Note: the PDK is modified. The flow below ran on IHP SG13G2 with a modified .lib file, in which the cells' delays, pin capacitances and power were randomly rescaled. The results are therefore not those of the original IHP SG13G2. The other PDK files (.lef, .gds, wire RC) are unchanged.

<file path="config.mk">
export PLATFORM = ihp-sg13g2
export DESIGN_NAME = alu_result_stage
export DESIGN_NICKNAME = d
export VERILOG_FILES = /design/src/rtl/alu_result_stage.sv
export SDC_FILE = /design/constraint.sdc
export NUM_CORES = 1
export LEC_CHECK = 0
export BUFFER_PORTS_ARGS = -buffer_cell sg13g2_buf_2
export CAP_MARGIN = 5
export CELL_PAD_IN_SITES_DETAIL_PLACEMENT = 1
export CELL_PAD_IN_SITES_GLOBAL_PLACEMENT = 2
export CORE_MARGIN = 22
export CORE_UTILIZATION = 36
export CTS_CLUSTER_SIZE = 4
export DETAILED_ROUTE_END_ITERATION = 8
export LIB_FILES = /design/modified/sg13g2_stdcell_typ_1p20V_25C.lib
export PLACE_DENSITY = 0.91
export SYNTH_ARGS = -nofsm -noshare
export SYNTH_HDL_FRONTEND = slang
export SYNTH_SLANG_ARGS = --single-unit
</file>
<file path="constraint.sdc">
create_clock -name clk -period 4.79 [get_ports clk]
set_clock_uncertainty 0.1 [all_clocks]
set_input_delay 0 -clock clk [delete_from_list [all_inputs] [get_ports clk]]
set_output_delay 0 -clock clk [all_outputs]
set_load 0.01 [all_outputs]
</file>
<file path="src/rtl/alu_result_stage.sv">
// alu_result_stage
//   Execute/writeback boundary stage sitting directly after the combinational ALU.
//   Each accepted ALU op is decoded into a writeback entry and queued in a
//   2-entry FIFO with valid/ready handshakes on both sides. The stage owns the
//   HI/LO product registers (loaded from the full A*B product on a multiply op),
//   resolves BEQ/BNE and produces register-file write enables.
//
// Ports
//   clk, rst_n                     clock, synchronous active-low reset
//   in_valid / in_ready            upstream handshake (in_ready = buffer not full)
//   in_opcode, in_a, in_b          opcode and operands driven to the ALU
//   in_alu_out                     ALU result
//   in_zero, in_neg, in_ovf        ALU flags
//   in_rd                          destination register index
//   out_valid / out_ready          writeback handshake on the head entry
//   out_result, out_rd             head entry result and destination
//   out_wr_en                      write out_result to out_rd
//   out_is_addr                    result is a memory address (opcodes 5-9)
//   out_br_taken                   branch resolved taken (opcodes 10/11)
//   flags                          {ovf,neg,zero} of the last accepted op
//   hi, lo                         architectural HI/LO registers
module alu_result_stage #(
  parameter int DATA_W     = 16,
  parameter int REG_ADDR_W = 3
) (
  input  logic                  clk,
  input  logic                  rst_n,
  input  logic                  in_valid,
  output logic                  in_ready,
  input  logic [3:0]            in_opcode,
  input  logic [DATA_W-1:0]     in_a,
  input  logic [DATA_W-1:0]     in_b,
  input  logic [DATA_W-1:0]     in_alu_out,
  input  logic                  in_zero,
  input  logic                  in_neg,
  input  logic                  in_ovf,
  input  logic [REG_ADDR_W-1:0] in_rd,
  output logic                  out_valid,
  input  logic                  out_ready,
  output logic [DATA_W-1:0]     out_result,
  output logic [REG_ADDR_W-1:0] out_rd,
  output logic                  out_wr_en,
  output logic                  out_is_addr,
  output logic                  out_br_taken,
  output logic [2:0]            flags,
  output logic [DATA_W-1:0]     hi,
  output logic [DATA_W-1:0]     lo
);

  localparam int PROD_W = 2 * DATA_W;

  typedef struct packed {
    logic [DATA_W-1:0]     result;
    logic [REG_ADDR_W-1:0] rd;
    logic                  wr_en;
    logic                  is_addr;
    logic                  br_taken;
  } entry_t;

  logic [PROD_W-1:0] prod_p0;
  entry_t            ent_p0;
  logic [2:0]        flags_nxt_p0;
  logic              push;
  logic              pop;

  entry_t            buf_p1 [2];
  entry_t            head_p1;
  logic              wr_ptr;
  logic              rd_ptr;
  logic [1:0]        count;
  logic [DATA_W-1:0] hi_q;
  logic [DATA_W-1:0] lo_q;
  logic [2:0]        flags_q;

  // Stage p0: decode the incoming ALU op into a writeback entry
  assign prod_p0 = {{DATA_W{1'b0}}, in_a} * {{DATA_W{1'b0}}, in_b};

  always_comb begin
    ent_p0       = '0;
    ent_p0.rd    = in_rd;
    flags_nxt_p0 = {in_ovf, in_neg, in_zero};
    case (in_opcode)
      4'd5, 4'd6, 4'd7, 4'd8, 4'd9: begin
        ent_p0.result  = in_alu_out;
        ent_p0.is_addr = 1'b1;
      end
      4'd10: ent_p0.br_taken = (in_a == in_b);
      4'd11: ent_p0.br_taken = (in_a != in_b);
      4'd12: begin
        ent_p0.result = hi_q;
        ent_p0.wr_en  = 1'b1;
        flags_nxt_p0  = {1'b0, hi_q[DATA_W-1], (hi_q == '0)};
      end
      4'd13: begin
        ent_p0.result   = in_alu_out;
        ent_p0.wr_en    = 1'b1;
        flags_nxt_p0[2] = |prod_p0[PROD_W-1:DATA_W];
      end
      4'd14: begin
        ent_p0.result = lo_q;
        ent_p0.wr_en  = 1'b1;
        flags_nxt_p0  = {1'b0, lo_q[DATA_W-1], (lo_q == '0)};
      end
      default: begin
        ent_p0.result = in_alu_out;
        ent_p0.wr_en  = 1'b1;
      end
    endcase
  end

  // in_ready depends on occupancy only, so a pop in the same cycle never
  // opens a slot while full (no bypass path from out_ready to in_ready).
  assign in_ready = (count < 2'd2);
  assign push     = in_valid && in_ready;
  assign pop      = out_valid && out_ready;

  // Stage p1: 2-entry output buffer and architectural state
  always_ff @(posedge clk) begin
    if (!rst_n) begin
      count   <= 2'd0;
      wr_ptr  <= 1'b0;
      rd_ptr  <= 1'b0;
      hi_q    <= '0;
      lo_q    <= '0;
      flags_q <= '0;
    end else begin
      case ({push, pop})
        2'b10:   count <= count + 2'd1;
        2'b01:   count <= count - 2'd1;
        default: count <= count;
      endcase
      if (push) begin
        wr_ptr  <= ~wr_ptr;
        flags_q <= flags_nxt_p0;
        if (in_opcode == 4'd13) begin
          hi_q <= prod_p0[PROD_W-1:DATA_W];
          lo_q <= prod_p0[DATA_W-1:0];
        end
      end
      if (pop) rd_ptr <= ~rd_ptr;
    end
  end

  // Entry storage carries no reset; stale contents are masked by out_valid.
  always_ff @(posedge clk) begin
    if (push) buf_p1[wr_ptr] <= ent_p0;
  end

  assign head_p1      = buf_p1[rd_ptr];
  assign out_valid    = (count != 2'd0);
  assign out_result   = out_valid ? head_p1.result : '0;
  assign out_rd       = out_valid ? head_p1.rd     : '0;
  assign out_wr_en    = out_valid && head_p1.wr_en;
  assign out_is_addr  = out_valid && head_p1.is_addr;
  assign out_br_taken = out_valid && head_p1.br_taken;
  assign flags        = flags_q;
  assign hi           = hi_q;
  assign lo           = lo_q;

endmodule
</file>
<file path="ihp-sg13g2_excerpts/config.mk">
# Excerpt of ihp-sg13g2/config.mk
# The design's config.mk overrides what is set with ?=.
export DONT_USE_CELLS += \
sg13g2_lgcp_1 \
sg13g2_sighold \
sg13g2_slgcp_1 \
sg13g2_dfrbp_2
export CORE_MARGIN ?= 17.5
export PLACE_DENSITY ?= 0.65
export MIN_ROUTING_LAYER    ?= Metal2
export MAX_ROUTING_LAYER    ?= Metal5
</file>
<file path="ihp-sg13g2_excerpts/tech.lef">
# Excerpt of ihp-sg13g2/lef/sg13g2_tech.lef
LAYER Metal2
  TYPE ROUTING ;
  DIRECTION VERTICAL ;
  PITCH 0.48 ;
  WIDTH 0.20 ;
END Metal2
LAYER Metal3
  TYPE ROUTING ;
  DIRECTION HORIZONTAL ;
  PITCH 0.42 ;
  WIDTH 0.20 ;
END Metal3
LAYER Metal4
  TYPE ROUTING ;
  DIRECTION VERTICAL ;
  PITCH 0.48 ;
  WIDTH 0.20 ;
END Metal4
LAYER Metal5
  TYPE ROUTING ;
  DIRECTION HORIZONTAL ;
  PITCH 0.42 ;
  WIDTH 0.20 ;
END Metal5
# Excerpt of ihp-sg13g2/lef/sg13g2_stdcell.lef
SITE CoreSite
  CLASS CORE ;
  SIZE 0.48 BY 3.78 ;
END CoreSite
</file>
<file path="ihp-sg13g2_excerpts/setRC.tcl">
# Excerpt of ihp-sg13g2/setRC.tcl
# kohm/um and pF/um, for estimates until the routed wires are extracted.
set_layer_rc -layer Metal2 -resistance 2.53519E-03 -capacitance 1.69121E-04
set_layer_rc -layer Metal3 -resistance 1.54329E-03 -capacitance 1.82832E-04
set_layer_rc -layer Metal4 -resistance 6.31424E-04 -capacitance 1.66454E-04
set_layer_rc -layer Metal5 -resistance 6.84051E-04 -capacitance 8.57431E-05
set_wire_rc -signal -resistance 2.07259E-03 -capacitance 1.73072E-04
set_wire_rc -clock -resistance 2.48603E-03 -capacitance 1.44812E-04
</file>
<file path="ihp-sg13g2_excerpts/modified/cells.lib">
/* modified .lib (not the original values) */
/* Excerpt of the modified library that the flow read. Cells: for some kinds of gate, the type with
   the most total area after synthesis of the first run. It also covers part of the worst setup path
   after synthesis of the first run. Delay tables are given for some arcs of that path, cut to the
   rows and columns near its slews and loads. Where several tables fit an arc's edges, the slowest
   sets its delay; tables that set no delay on this path are left out. The other tables are samples,
   cut to their first index points. Everything else is left out. */
/* /design/modified/sg13g2_stdcell_typ_1p20V_25C.lib (modified) */
library (sg13g2_stdcell_typ_1p20V_25C) {
  delay_model : table_lookup;
  capacitive_load_unit (1,pf);
  leakage_power_unit : "1pW";
  time_unit : "1ns";
  voltage_unit : "1V";
  nom_voltage : 1.2;
  power_lut_template (POWER_7x7ds1) {
    variable_1 : input_transition_time;
    variable_2 : total_output_net_capacitance;
  }
  lu_table_template (TIMING_DELAY_7x7ds1) {
    variable_1 : input_net_transition;
    variable_2 : total_output_net_capacitance;
  }
  power_lut_template (passive_POWER_7x1ds1) {
    variable_1 : input_transition_time;
  }
  cell (sg13g2_a21oi_1) {
    area : 9.072;
    cell_leakage_power : 136.228;
    pin (Y) {
      direction : "output";
      function : "!((A1*A2)+B1)";
    }
    pin (A1) {
      direction : "input";
      capacitance : 0.00388796;
    }
    pin (A2) {
      direction : "input";
      capacitance : 0.00393384;
    }
    pin (B1) {
      direction : "input";
      capacitance : 0.00371299;
    }
  }
  cell (sg13g2_a221oi_1) {
    area : 14.5152;
    pin (Y) {
      direction : "output";
      function : "!((A1*A2)+(B1*B2)+C1)";
      timing () {
        related_pin : "B1";
        timing_sense : negative_unate;
        timing_type : combinational;
        when : "(A1 * !A2 * B2 * !C1)";
        cell_rise (TIMING_DELAY_7x7ds1) {
          index_1 ("0.0186, 0.0966, 0.174");
          index_2 ("0.001, 0.0234, 0.039");
          values ( \
            "0.120249, 0.373252, 0.546572", \
            "0.153852, 0.410697, 0.584769", \
            "0.178398, 0.443415, 0.617924" \
          );
        }
      }
    }
    pin (A1) {
      direction : "input";
      capacitance : 0.00382685;
    }
    pin (A2) {
      direction : "input";
      capacitance : 0.00387319;
    }
    pin (B1) {
      direction : "input";
      capacitance : 0.00377264;
    }
    pin (B2) {
      direction : "input";
      capacitance : 0.00389656;
    }
    pin (C1) {
      direction : "input";
      capacitance : 0.00368411;
    }
  }
  cell (sg13g2_and2_1) {
    area : 9.072;
    cell_leakage_power : 265.587;
    pin (X) {
      direction : "output";
      function : "(A*B)";
    }
    pin (A) {
      direction : "input";
      capacitance : 0.00269511;
    }
    pin (B) {
      direction : "input";
      capacitance : 0.00268829;
    }
  }
  cell (sg13g2_and3_1) {
    area : 12.7008;
    pin (X) {
      direction : "output";
      function : "(A*B*C)";
      timing () {
        related_pin : "C";
        timing_sense : positive_unate;
        timing_type : combinational;
        cell_fall (TIMING_DELAY_7x7ds1) {
          index_1 ("0.0186, 0.0966, 0.174");
          index_2 ("0.001, 0.0234");
          values ( \
            "0.0670511, 0.123974", \
            "0.10437, 0.16199", \
            "0.129662, 0.188615" \
          );
        }
      }
    }
    pin (A) {
      direction : "input";
      capacitance : 0.00268786;
    }
    pin (B) {
      direction : "input";
      capacitance : 0.00266527;
    }
    pin (C) {
      direction : "input";
      capacitance : 0.00267383;
    }
  }
  cell (sg13g2_buf_8) {
    area : 23.5872;
    cell_leakage_power : 900.497;
    pin (X) {
      direction : "output";
      function : "A";
      timing () {
        related_pin : "A";
        timing_sense : positive_unate;
        timing_type : combinational;
        cell_fall (TIMING_DELAY_7x7ds1) {
          index_1 ("0.0186, 0.0966");
          index_2 ("0.001, 0.1872");
          values ( \
            "0.095822, 0.195448", \
            "0.152301, 0.253766" \
          );
        }
      }
    }
    pin (A) {
      direction : "input";
      capacitance : 0.00788052;
    }
  }
  cell (sg13g2_dfrbpq_1) {
    area : 48.9888;
    cell_leakage_power : 515.621;
    pin (Q) {
      direction : "output";
      function : "IQ";
      timing () {
        related_pin : "CLK";
        timing_sense : non_unate;
        timing_type : rising_edge;
        cell_rise (TIMING_DELAY_7x7ds1) {
          index_1 ("0.0186, 0.0966, 0.174");
          index_2 ("0.001, 0.0234");
          values ( \
            "0.14537, 0.206047", \
            "0.180311, 0.241523", \
            "0.204183, 0.265283" \
          );
        }
      }
    }
    pin (CLK) {
      direction : "input";
      capacitance : 0.00340671;
      internal_power () {
        rise_power (passive_POWER_7x1ds1) {
          index_1 ("0.0186, 0.0966");
          values ( \
            "0.00983165, 0.00948784" \
          );
        }
      }
    }
    pin (D) {
      direction : "input";
      capacitance : 0.00174613;
    }
    pin (RESET_B) {
      direction : "input";
      capacitance : 0.00625659;
    }
    ff (IQ,IQN) {
      clear : "RESET_B'";
      clocked_on : "CLK";
      next_state : "D";
    }
  }
  cell (sg13g2_inv_1) {
    area : 5.4432;
    cell_leakage_power : 73.0837;
    pin (Y) {
      direction : "output";
      function : "!(A)";
      timing () {
        related_pin : "A";
        timing_sense : negative_unate;
        timing_type : combinational;
        cell_rise (TIMING_DELAY_7x7ds1) {
          index_1 ("0.0186, 0.0966");
          index_2 ("0.001, 0.0234, 0.039");
          values ( \
            "0.0217986, 0.0899907, 0.135825", \
            "0.0422234, 0.135022, 0.182683" \
          );
        }
      }
    }
    pin (A) {
      direction : "input";
      capacitance : 0.00286745;
    }
  }
  cell (sg13g2_mux2_1) {
    area : 18.144;
    cell_leakage_power : 290.68;
    pin (X) {
      direction : "output";
      function : "(!S*A0)+(S*A1)";
      timing () {
        related_pin : "S";
        timing_sense : negative_unate;
        timing_type : combinational;
        when : "(A0 * !A1)";
        cell_fall (TIMING_DELAY_7x7ds1) {
          index_1 ("0.0966, 0.174");
          index_2 ("0.001, 0.0234, 0.039");
          values ( \
            "0.163392, 0.226097, 0.260534", \
            "0.183603, 0.246195, 0.280773" \
          );
        }
      }
    }
    pin (A0) {
      direction : "input";
      capacitance : 0.00367033;
    }
    pin (A1) {
      direction : "input";
      capacitance : 0.00380769;
    }
    pin (S) {
      direction : "input";
      capacitance : 0.00666641;
    }
  }
  cell (sg13g2_nand2_1) {
    area : 7.2576;
    cell_leakage_power : 125.118;
    pin (Y) {
      direction : "output";
      function : "!(A*B)";
      timing () {
        related_pin : "B";
        timing_sense : negative_unate;
        timing_type : combinational;
        cell_rise (TIMING_DELAY_7x7ds1) {
          index_1 ("0.0186, 0.0966");
          index_2 ("0.001, 0.0234");
          values ( \
            "0.0264791, 0.090237", \
            "0.0522366, 0.133473" \
          );
        }
      }
      internal_power () {
        related_pin : "B";
        rise_power (POWER_7x7ds1) {
          index_1 ("0.0186, 0.0966, 0.174");
          index_2 ("0.001, 0.0234, 0.039");
          values ( \
            "0.00241687, 0.00259967, 0.00256909", \
            "0.00222786, 0.00243101, 0.00243744", \
            "0.002372, 0.0023546, 0.00240058" \
          );
        }
      }
    }
    pin (A) {
      direction : "input";
      capacitance : 0.00271277;
    }
    pin (B) {
      direction : "input";
      capacitance : 0.00279943;
    }
  }
  cell (sg13g2_nor2_1) {
    area : 7.2576;
    cell_leakage_power : 155.896;
    pin (Y) {
      direction : "output";
      function : "!(A+B)";
    }
    pin (A) {
      direction : "input";
      capacitance : 0.0040441;
    }
    pin (B) {
      direction : "input";
      capacitance : 0.00388235;
    }
  }
  cell (sg13g2_nor4_2) {
    area : 21.7728;
    pin (Y) {
      direction : "output";
      function : "!(A+B+C+D)";
      timing () {
        related_pin : "B";
        timing_sense : negative_unate;
        timing_type : combinational;
        cell_fall (TIMING_DELAY_7x7ds1) {
          index_1 ("0.174, 0.3294");
          index_2 ("0.001, 0.0468");
          values ( \
            "0.0887016, 0.187799", \
            "0.117643, 0.251212" \
          );
        }
      }
    }
    pin (A) {
      direction : "input";
      capacitance : 0.00765931;
    }
    pin (B) {
      direction : "input";
      capacitance : 0.00760382;
    }
    pin (C) {
      direction : "input";
      capacitance : 0.00754384;
    }
    pin (D) {
      direction : "input";
      capacitance : 0.00736018;
    }
  }
  cell (sg13g2_o21ai_1) {
    area : 9.072;
    cell_leakage_power : 230.485;
    pin (Y) {
      direction : "output";
      function : "!((A1+A2)*B1)";
      timing () {
        related_pin : "A2";
        timing_sense : negative_unate;
        timing_type : combinational;
        cell_rise (TIMING_DELAY_7x7ds1) {
          index_1 ("0.0186, 0.0966, 0.174");
          index_2 ("0.001, 0.0234, 0.039");
          values ( \
            "0.0608232, 0.225019, 0.336685", \
            "0.0914133, 0.262072, 0.374105", \
            "0.112884, 0.298267, 0.410755" \
          );
        }
      }
    }
    pin (A1) {
      direction : "input";
      capacitance : 0.00306811;
    }
    pin (A2) {
      direction : "input";
      capacitance : 0.00303995;
    }
    pin (B1) {
      direction : "input";
      capacitance : 0.00292076;
    }
  }
  cell (sg13g2_or2_1) {
    area : 9.072;
    cell_leakage_power : 173.491;
    pin (X) {
      direction : "output";
      function : "(A+B)";
    }
    pin (A) {
      direction : "input";
      capacitance : 0.00345625;
    }
    pin (B) {
      direction : "input";
      capacitance : 0.00321597;
    }
  }
  cell (sg13g2_or3_1) {
    area : 12.7008;
    pin (X) {
      direction : "output";
      function : "(A+B+C)";
      timing () {
        related_pin : "C";
        timing_sense : positive_unate;
        timing_type : combinational;
        cell_fall (TIMING_DELAY_7x7ds1) {
          index_1 ("0.0186, 0.0966, 0.174");
          index_2 ("0.001, 0.0234, 0.039");
          values ( \
            "0.157696, 0.262304, 0.316075", \
            "0.197827, 0.303346, 0.356693", \
            "0.230111, 0.33746, 0.391468" \
          );
        }
      }
    }
    pin (A) {
      direction : "input";
      capacitance : 0.00363192;
    }
    pin (B) {
      direction : "input";
      capacitance : 0.00353868;
    }
    pin (C) {
      direction : "input";
      capacitance : 0.00336431;
    }
  }
  cell (sg13g2_tiehi) {
    area : 7.2576;
    cell_leakage_power : 117.294;
    pin (L_HI) {
      direction : "output";
      function : "1";
    }
  }
  cell (sg13g2_xnor2_1) {
    area : 14.5152;
    cell_leakage_power : 290.203;
    pin (Y) {
      direction : "output";
      function : "!(A^B)";
      internal_power () {
        related_pin : "B";
        rise_power (POWER_7x7ds1) {
          index_1 ("0.0186, 0.0966, 0.174");
          index_2 ("0.001, 0.0234");
          values ( \
            "0.0108183, 0.0107734", \
            "0.0103598, 0.0105742", \
            "0.0103673, 0.0105931" \
          );
        }
      }
    }
    pin (A) {
      direction : "input";
      capacitance : 0.00601532;
    }
    pin (B) {
      direction : "input";
      capacitance : 0.00544449;
    }
  }
  cell (sg13g2_xor2_1) {
    area : 14.5152;
    pin (X) {
      direction : "output";
      function : "(A^B)";
      timing () {
        related_pin : "A";
        timing_sense : positive_unate;
        timing_type : combinational;
        when : "!B";
        cell_rise (TIMING_DELAY_7x7ds1) {
          index_1 ("0.0186, 0.0966, 0.174");
          index_2 ("0.001, 0.0234, 0.039");
          values ( \
            "0.0603417, 0.172738, 0.248716", \
            "0.0913097, 0.203136, 0.279303", \
            "0.112234, 0.22353, 0.299547" \
          );
        }
      }
    }
    pin (A) {
      direction : "input";
      capacitance : 0.00614744;
    }
    pin (B) {
      direction : "input";
      capacitance : 0.0054951;
    }
  }
}
</file>
The following results are with the modified .lib, not the original.
======== The excerpt's cells in the synthesized netlist of the first run ========
instances and area
  cell                           number  area of all instances (µm²)
  xnor2_1                        319     4630.3
  dfrbpq_1                       84      4115.1
  nand2_1                        459     3331.2
  o21ai_1                        270     2449.4
  xor2_1                         122     1770.9
  a21oi_1                        171     1551.3
  buf_8                          63      1486.0
  nor2_1                         195     1415.2
  mux2_1                         42      762.0
  and2_1                         80      725.8
  a221oi_1                       45      653.2
  or2_1                          64      580.6
  inv_1                          58      315.7
  and3_1                         24      304.8
  or3_1                          12      152.4
  nor4_2                         1       21.8
  tiehi                          1       7.3
  types not in the excerpt (20)  738     7920.6
  all cells                      2748    32193.6

======== Cell delays on the worst setup path before layout of the first run ========
OpenSTA, ideal clock, no wires.
start of the path
  path type ............................... input to register
  arrival at the input port ............... 0.0000 ns
arcs
  cell            timing arc  edges       input transition (ns)  fanout  output load (pF)  arc delay (ns)  arrival at the output (ns)
  buf_8           A->X        fall->fall  0.0000                 5       0.0312            0.0985          0.0985
  buf_8           A->X        fall->fall  0.0405                 10      0.0305            0.1275          0.2260
  nand2_1         B->Y        fall->rise  0.0420                 1       0.0062            0.0503          0.2763
  xor2_1          A->X        rise->rise  0.0428                 2       0.0110            0.1203          0.3966
  xnor2_1         B->Y        rise->rise  0.1008                 3       0.0160            0.1438          0.5404
  mux2_1          S->X        rise->fall  0.1396                 2       0.0076            0.1929          0.7333
  or2_1           A->X        fall->fall  0.0461                 2       0.0066            0.1670          0.9004
  or3_1           A->X        fall->fall  0.0548                 1       0.0033            0.2143          1.1147
  buf_4           A->X        fall->fall  0.0497                 7       0.0223            0.1402          1.2549
  a221oi_1        A2->Y       fall->rise  0.0499                 1       0.0076            0.2389          1.4938
  nor4_2          B->Y        rise->fall  0.2064                 2       0.0097            0.1150          1.6087
  and3_1          C->X        fall->fall  0.0789                 1       0.0033            0.1017          1.7104
  [9 not listed]  --          --          --                     --      --                --              --
  a221oi_1        B2->Y       rise->fall  0.0566                 1       0.0033            0.0938          2.9935
  buf_4           A->X        fall->fall  0.0931                 5       0.0181            0.1675          3.1610
  o21ai_1         A2->Y       fall->rise  0.0474                 1       0.0080            0.1242          3.2852
  buf_8           A->X        rise->rise  0.1226                 5       0.0215            0.1674          3.4527
  a21oi_2         A1->Y       rise->fall  0.0442                 1       0.0029            0.0622          3.5149
  o21ai_1         A2->Y       fall->rise  0.0422                 1       0.0080            0.1221          3.6370
  buf_8           A->X        rise->rise  0.1225                 4       0.0178            0.1652          3.8021
  a21oi_2         A1->Y       rise->fall  0.0416                 1       0.0032            0.0620          3.8641
  or3_1           C->X        fall->fall  0.0630                 1       0.0037            0.1934          4.0575
  a22oi_1         B1->Y       fall->rise  0.0515                 2       0.0105            0.1602          4.2177
  nor3_2          A->Y        rise->fall  0.1635                 1       0.0038            0.0866          4.3043
  a221oi_1        B1->Y       fall->rise  0.0543                 1       0.0017            0.1440          4.4483
end of the path
  data arrival time ....................... 4.4483 ns
  required time ........................... 4.5531 ns
  setup slack ............................. 0.1048 ns

The following results are with the modified .lib, not the original.
==> results.json, run 1 <==
{
  "outcome": "complete, but fails checks",
  "violations": "fanout limit, setup timing",
  "multi_input_area_sq_um": 24200,
  "p_clk_frac": 0.117,
  "clk_pin_slew_ps": 40,
  "stdcell_count": 3535,
  "h-tree-depth": 4,
  "core_area_sq_um": 88000,
  "layout_setup_ws_ps": -101,
  "cp-end-kind": "flip-flop",
  "muxShareOfSynthArea": 0.0237,
  "utilization": 0.447,
  "n_antenna_cell": 0,
  "netSwitchingPower_mw": 4.39,
  "dpl_cell_area_sq_um": 36300,
  "switching_share": 0.417,
  "metal2_length_um": 52300,
  "min_path_cells": 4,
  "insertion_delay_ps": 350,
  "slowest_delay_ps": 370,
  "post-place-ws_ps": -559,
  "powerDensity_nw_per_um2": 267,
  "drive_gt1_frac": 0.113,
  "min_from": "in_ovf",
  "synth_top_cell_area_share": 0.144,
  "path_common_cell": "o21ai_1",
  "fin_crit_sh": 1.02,
  "synthFlopType": "dfrbpq_1",
  "drtPass1Iterations": 4,
  "rr_endpoint": "buf_p1[1][21]",
  "netlist_area_sq_um": 32200,
  "drv_fanout": 1,
  "synthTopCellsByArea": "xnor2_1, dfrbpq_1, nand2_1",
  "ios": 121,
  "dp_cells": 3403,
  "yosysMostFrequentCell": "nand2_1",
  "avgSynthCellArea_sq_um": 11.7,
  "cts_buffer_depth": 2,
  "synth_common_cells": "nand2_1, xnor2_1, o21ai_1, nor2_1, a21oi_1",
  "maxSlewHeadroom": 0.794,
  "tap_cells": 0,
  "power_frac_seq": 0.097,
  "intPower_mw": 6.12,
  "peakVddDrop_v": 0.0155,
  "antenna_found_initial": 0,
  "syn_inst": 2748,
  "worstPathArrival_ps": 5000,
  "setup_viol": 2,
  "die_w_um": 343,
  "whs_endpoint": "flags[2]",
  "fin_tns_setup_ps": -110,
  "grt_usage": 0.0995,
  "dr_wl_metal3_um": 38300,
  "post-route-drc-count": 0,
  "yosysTopAreaCell": "xnor2_1",
  "r2r_setup_slack_ps": 2340,
  "timing.rr.start": "count[1]",
  "synthXorXnorAreaFrac": 0.199,
  "yosys_register_bits": 84,
  "seq_area_sq_um": 4120,
  "rsz0062_at_grt": "yes",
  "clock-sinks": 84,
  "initial_core_util": 0.366,
  "syn2layout_area_growth_pct": 22.3,
  "die_h_um": 343,
  "pwr-share-comb": 0.786,
  "ys_types": 37,
  "grt_max_degree": 17,
  "dp_hpwl_um": 78600,
  "grt-ovfl-total": 0,
  "maxCapViolCount": 0,
  "cts_buffers": 17,
  "fmax_mhz": 204,
  "drtAntennaViolNets": 0,
  "first_global_vias": 20862,
  "drt_iter0_drc": 1394,
  "hold_path_class": "primary input to flip-flop",
  "r2r_cells": 7,
  "worstPathMaxFanout": 8,
  "wire_per_inst_um": 26.9,
  "slew_violations": 0,
  "num_rows": 78,
  "synth_comb_area_leader": "simple AND/OR/NAND/NOR gates",
  "ys.warnings.count": 1,
  "clockRootBuffer": "buf_16",
  "drt_wl_total_um": 95200,
  "synth_compound_area_frac": 0.199,
  "dr_total_vias": 21473,
  "period_minus_slack_ps": 4890,
  "final_cell_area_sq_um": 39400,
  "worst_hold_slack_ps": 53.1,
  "p_total_mw": 10.5,
  "wl_metal4_um": 4640,
  "cp-start-kind": "primary input",
  "path_class": "primary input to flip-flop",
  "dieArea_sq_um": 118000,
  "grt_pass1_wl_um": 142000,
  "worstMarginPinSlew_ps": 517,
  "p_leak_nw": 5400,
  "cp.required_ps": 4900,
  "cp_slowest_cell": "o21ai_1",
  "nNetsFinal": 3587,
  "nFillCells": 6948,
  "port_buffers": 120,
  "yosysSeqAreaShare": 0.128,
  "synthSimpleGateAreaFrac": 0.320,
  "vias_per_cell": 6.07,
  "final_hold_viol_count": 0,
  "place.gp.congestion": 0.528,
  "cts_tree": "done"
}
## per-layer routing
layer / vias to the layer above / GRT usage
Metal5: - / 0
Metal2: 9933 / 0.263
Metal4: 2 / 0.00347
Metal3: 753 / 0.144
Metal1: 10785 / -
## registers in the layout, summed over array words and instances (netlist names), named ones only
| name | count |
|---|---|
| lo | 16 |
| buf_p1 | 44 |
| count | 2 |
| rd_ptr | 1 |
| wr_ptr | 1 |
| hi | 16 |
| flags | 3 |
## layout make-up
type,count,share of cell area
clock buffer,29,0.0240
sequential,84,0.104
tie,84,0.0155
multi-input combinational,2327,0.614
timing repair buffer,952,0.234
inverter,59,0.00820
## placed cells by master (no fill, tap or decap), types with 52 or more instances in the layout
cell type	instances
and2_1	79
xnor2_1	319
a21oi_1	150
inv_1	58
buf_2	173
buf_1	655
nand2b_1	76
nand2_1	445
buf_8	63
a22oi_1	77
nand4_1	63
nor2_1	190
xor2_1	122
o21ai_1	270
dfrbpq_1	84
or2_1	64
tiehi	84
a21o_1	52
nand3_1	65
## critical path: cells and delay by family
family | cells | cell delay (ps)
compound gates | 14 | 2440
buf+inv | 8 | 1220
xor+xnor | 1 | 130
simple gates | 7 | 1180
## timing repair
action	CTS	global route
endpoints found under the setup margin	5	13
hold endpoints to repair	53	0
setup buffers	10	68
pin swaps	15	150
resized for setup	10	164
hold buffers	29	0
## how the worst max path moves through the flow
stage | startpoint | endpoint | cells past startpoint
2_1_floorplan | in_a[1] | flags[2] | 33
3_3_place_gp | in_a[0] | flags[2] | 29
3_5_place_dp | in_a[0] | flags[2] | 29
4_1_cts | in_b[5] | flags[2] | 30
5_1_grt | in_b[6] | flags[2] | 28
6_report | in_a[2] | flags[2] | 30
## cell families after synthesis
group / Yosys count
flip-flops: 84
other: 1
AND/OR/NAND/NOR: 1211
XOR/XNOR: 441
buffers and inverters: 336
multiplexers: 42
AO/OA/AOI/OAI: 633
## power by group through the flow
stage               clock (mW)  combinational, mW  sequential [mW]
floorplan                    0               5.61             1.01
global placement             0               7.39             1.02
detailed placement           0               7.76             1.03
CTS                       1.23               7.85             1.02
global route              1.26               8.96             1.03
finish                    1.23               8.27             1.02
Note: power is estimated with default switching activity, not from simulation.
==> run 2, diff against run 1 <==
==> constraint.sdc (replaced) <==
create_clock -name clk -period 4.79 [get_ports clk]
set_clock_uncertainty 0.1 [all_clocks]
set_input_delay 0.7185 -clock clk [delete_from_list [all_inputs] [get_ports clk]]
set_output_delay 0.7185 -clock clk [all_outputs]
set_load 0.01 [all_outputs]
The following results are with the modified .lib, not the original.
==> results.json, run 2 (same netlist as run 1, synthesis figures left out) <==
{
  "insertion_delay_ps": 330,
  "dieArea_sq_um": 118000,
  "drt_iter0_drc": 1634,
  "violations": "fanout limit, setup timing",
  "rr_endpoint": "lo[0]",
  "drv_fanout": 1,
  "path_depth": 31,
  "outcome": "complete, but fails checks",
  "r2r_setup_slack_ps": 2190,
  "final_hold_viol_count": 0,
  "nFillCells": 7028,
  "first_global_vias": 22698,
  "clock-sinks": 84,
  "num_rows": 78,
  "rsz0062_at_grt": "yes",
  "path_common_cell": "a221oi_1",
  "dr_total_vias": 23087,
  "endpoint": "flags[2]",
  "wl_metal4_um": 8040,
  "worstMarginPinSlew_ps": 493,
  "die_w_um": 343,
  "vias_per_cell": 6.23,
  "cts_tree": "done",
  "worstPathMaxFanout": 7,
  "dp_hpwl_um": 80800,
  "drt_wl_total_um": 105000,
  "largest_reg_flops": 44,
  "r2r_cells": 8,
  "slew_violations": 0,
  "core_area_sq_um": 88000,
  "cp-end-kind": "flip-flop",
  "cts_buffers": 17,
  "cp-start-kind": "primary input",
  "critPathBufInv": 7,
  "drive_gt1_frac": 0.116,
  "final_cell_mix": "buf_1, nand2_1, xnor2_1",
  "grt_pass1_wl_um": 157000,
  "initial_core_util": 0.366,
  "cp.required_ps": 4860,
  "cp_slowest_cell": "a221oi_1",
  "die_h_um": 343,
  "grt_usage": 0.110,
  "final_common_cell": "buf_1",
  "crit_start": "in_a[2]",
  "p_total_mw": 11.5,
  "period_minus_slack_ps": 6140,
  "maxCapViolCount": 0,
  "maxSlewHeadroom": 0.803,
  "highest_layer": "Metal5",
  "ios": 121,
  "dr_wl_metal3_um": 41200,
  "n_antenna_cell": 0,
  "clk_pin_slew_ps": 40,
  "hold_path_class": "flip-flop to flip-flop",
  "tap_cells": 0,
  "drtPass1Iterations": 5,
  "worstPathArrival_ps": 6210,
  "nNetsFinal": 3757,
  "grt-ovfl-total": 0,
  "cp_top_family": "compound AO/OA/AOI/OAI gates",
  "antenna_found_initial": 0,
  "syn2layout_area_growth_pct": 25.7,
  "fmax_mhz": 163,
  "dp_cells": 3548,
  "place.gp.congestion": 0.524,
  "h-tree-depth": 4,
  "clockRootBuffer": "buf_16",
  "grt_max_degree": 17,
  "fin_crit_sh": 1.28,
  "metal2_length_um": 55600,
  "cts_buffer_depth": 2,
  "stdcell_count": 3705,
  "p_leak_nw": 5180,
  "port_buffers": 120,
  "layout_setup_ws_ps": -1350,
  "path_class": "primary input to flip-flop",
  "peakVddDrop_v": 0.0145,
  "largest_register": "buf_p1",
  "powerDensity_nw_per_um2": 283,
  "min_path_cells": 2,
  "wire_per_inst_um": 28.3,
  "timing.rr.start": "count[1]",
  "slowest_delay_ps": 320,
  "drtAntennaViolNets": 0,
  "setup_viol": 20,
  "post-route-drc-count": 0
}
run 2: cell count changes in the layout (fill, tap and decap cells not counted), moves of 4 or more:
cell | previous run | this run
buf_1 | 655 | 836
dlygate4sd3_1 | 29 | 0
buf_2 | 173 | 191
nor2_1 | 190 | 182
nor2_2 | 5 | 13
buf_8 | 63 | 69
buf_4 | 29 | 24
and3_1 | 20 | 24
and3_2 | 4 | 0
run 2: power by group:
group / total, mW / internal, mW / switching (mW)
clock: 1.22 / 0.969 / 0.247
combinational: 9.22 / 4.63 / 4.59
sequential: 1.02 / 0.961 / 0.0591
total: 11.5 / 6.56 / 4.89
run 2: worst min-delay path by stage:
stage	to	from
after floorplan	buf_p1[1][10]	buf_p1[1][10]
after global placement	buf_p1[1][20]	buf_p1[1][20]
after detailed placement	buf_p1[0][12]	buf_p1[0][12]
after CTS	buf_p1[0][10]	buf_p1[0][10]
after global routing	buf_p1[1][19]	buf_p1[1][19]
final	buf_p1[1][10]	buf_p1[1][10]
run 2: layout make-up:
cell class	count	area, sq um	area share
Multi-Input combinational cell	2327	24200	0.599
Clock buffer	29	945	0.0234
Timing Repair Buffer	1122	10200	0.253
Inverter	59	325	0.00802
Tie cell	84	610	0.0151
Sequential cell	84	4120	0.102
run 2: worst reg2reg max path, stage by stage (launching register included):
cell	delay (ps)
dfrbpq_1	210
nor2b_1	370
nand3_1	460
buf_1	360
buf_1	290
buf_1	250
nor3_1	200
a21oi_1	130
nor2_1	110
run 2: stage by stage:
step	worst slack, ps	area, sq um	utilization	setup TNS, ps	hold WS (ps)
2_1_floorplan	-585	32900	-	-2630	149
3_5_place_dp	-1140	37400	0.425	-12880	163
4_1_cts	-485	40100	0.456	-5800	177
6_report	-1350	40500	0.460	-16520	177
3_3_place_gp	-849	37400	0.425	-8520	158
5_1_grt	-1730	40500	0.460	-23290	192
run 2: what timing repair did:
item                       in CTS  in global routing
resized for setup             122                 73
pin swaps                     114                 81
setup buffers                 138                 43
cloned                          0                  0
hold buffers                    0                  0
setup endpoints to repair      15                 27
run 2: routing by layer:
layer	global-route usage	vias to the layer above
Metal5	0	-
Metal4	0.00943	8
Metal3	0.155	1009
Metal2	0.293	10950
Metal1	-	11120
==> run 3, diff against run 2 <==
--- a/config.mk
+++ b/config.mk
@@ -11,6 +11,7 @@
 export CELL_PAD_IN_SITES_GLOBAL_PLACEMENT = 2
 export CORE_MARGIN = 22
 export CORE_UTILIZATION = 36
+export CTS_BUF_LIST = sg13g2_buf_8
 export CTS_CLUSTER_SIZE = 4
 export DETAILED_ROUTE_END_ITERATION = 8
 export LIB_FILES = /design/modified/sg13g2_stdcell_typ_1p20V_25C.lib
The following results are with the modified .lib, not the original.
==> results.json, run 3 (same netlist as run 1, synthesis figures left out) <==
{
  "drtPass1Iterations": 5,
  "peakVddDrop_v": 0.0209,
  "cp-end-kind": "flip-flop",
  "maxSlewHeadroom": 0.806,
  "p_total_mw": 10.9,
  "dp_hpwl_um": 80800,
  "layout_setup_ws_ps": -1180,
  "dr_wl_metal3_um": 40700,
  "hold_path_class": "flip-flop to flip-flop",
  "worstPathArrival_ps": 6100,
  "slowest_delay_ps": 370,
  "wire_per_inst_um": 28.0,
  "grt-ovfl-total": 0,
  "utilization": 0.453,
  "grt_max_degree": 17,
  "drv_fanout": 1,
  "r2r_cells": 8,
  "syn2layout_area_growth_pct": 24.0,
  "drive_gt1_frac": 0.110,
  "p_leak_nw": 5240,
  "largest_register": "buf_p1",
  "post-place-ws_ps": -1140,
  "rsz0062_at_grt": "yes",
  "path_common_cell": "a221oi_1",
  "cts_buffer_depth": 2,
  "drt_wl_total_um": 104000,
  "ios": 121,
  "clockRootBuffer": "buf_8",
  "vias_per_cell": 6.21,
  "dieArea_sq_um": 118000,
  "cts_buffers": 17,
  "cp.required_ps": 4920,
  "insertion_delay_ps": 370,
  "violations": "fanout limit, setup timing",
  "outcome": "complete, but fails checks",
  "num_rows": 78,
  "final_cell_area_sq_um": 39900,
  "drt_iter0_drc": 1548,
  "min_path_cells": 2,
  "final_common_cell": "buf_1",
  "die_h_um": 343,
  "wl_metal4_um": 7790,
  "path_class": "primary input to flip-flop",
  "setup_viol": 22,
  "cp_slowest_cell": "a221oi_1",
  "fin_crit_sh": 1.25,
  "dpl_cell_area_sq_um": 37400,
  "grt_usage": 0.109,
  "initial_core_util": 0.366,
  "die_w_um": 343,
  "cts_tree": "done",
  "fmax_mhz": 168,
  "first_global_vias": 22727,
  "tap_cells": 0,
  "h-tree-depth": 4,
  "worstPathMaxFanout": 7,
  "n_antenna_cell": 0,
  "nNetsFinal": 3753,
  "core_area_sq_um": 88000,
  "port_buffers": 120,
  "clock-sinks": 84,
  "antenna_found_initial": 0,
  "powerDensity_nw_per_um2": 273,
  "slew_violations": 0,
  "clk_pin_slew_ps": 50,
  "cp-start-kind": "primary input",
  "worstMarginPinSlew_ps": 487,
  "dr_total_vias": 22990,
  "grt_pass1_wl_um": 156000,
  "largest_reg_flops": 44,
  "maxCapViolCount": 0,
  "drtAntennaViolNets": 0,
  "final_cell_mix": "buf_1, nand2_1, xnor2_1",
  "final_hold_viol_count": 0,
  "worst_hold_slack_ps": 176,
  "place.gp.congestion": 0.524,
  "metal2_length_um": 55100,
  "post-route-drc-count": 0,
  "period_minus_slack_ps": 5970
}
[run 3: cell types whose count changed in the layout (fill, tap and decap cells not counted), moves of 2 or more]
cell,before,now
nand2_1,443,445
nor3_1,49,52
nand2_2,32,30
nor2_1,182,185
buf_1,836,833
buf_8,69,88
buf_4,24,11
buf_16,31,13
nor2_2,13,10
nor3_2,12,9
inv_1,57,69
[run 3: what timing repair did]
item	4_1_cts	5_1_grt
pin swaps	114	59
setup buffers	139	32
hold buffers	0	0
gates resized for setup	117	68
setup endpoints to repair	15	27
[run 3: critical path: cells and delay by family]
kind | cells | cell delay, ps
AO/OA/AOI/OAI | 16 | 3390
buffers and inverters | 7 | 960
AND/OR/NAND/NOR | 4 | 520
XOR/XNOR | 4 | 500
[run 3: where the power goes]
| group | total, mW | internal, mW | switching (mW) |
|---|---|---|---|
| Combinational | 9.26 | 4.71 | 4.56 |
| Clock | 0.636 | 0.424 | 0.208 |
| Sequential | 1.02 | 0.959 | 0.0567 |
| Total | 10.9 | 6.09 | 4.82 |
[run 3: final timing paths]
path | start | end | slack, ps
hold reg to reg | buf_p1[0][12] | buf_p1[0][12] | 180
setup / recovery | in_a[2] | flags[2] | -1180
hold / removal | buf_p1[0][12] | buf_p1[0][12] | 180
setup reg to reg | count[1] | lo[0] | 2290
[run 3: layout make-up]
type	instances	area, sq um
multi-input combinational	2327	24200
fill	7075	48100
clock inverter	12	65.3
tie	84	610
sequential	84	4120
timing repair buffer	1118	10200
inverter	59	325
clock buffer	17	401
[run 3: metal layers]
layer   part of all wire  GRT usage  up-vias
Metal4             0.075     0.0107        6
Metal1                 -          -    11104
Metal3              0.39      0.154     1045
Metal5           0.00026          0        -
Metal2              0.53      0.289    10835
[run 3: per-stage QoR]
step,setup TNS (ps),instances
floorplan,-2630,2831
global placement,-8520,3548
detailed placement,-12880,3548
CTS,-5100,3715
global route,-21010,3701
finish,-16690,3701
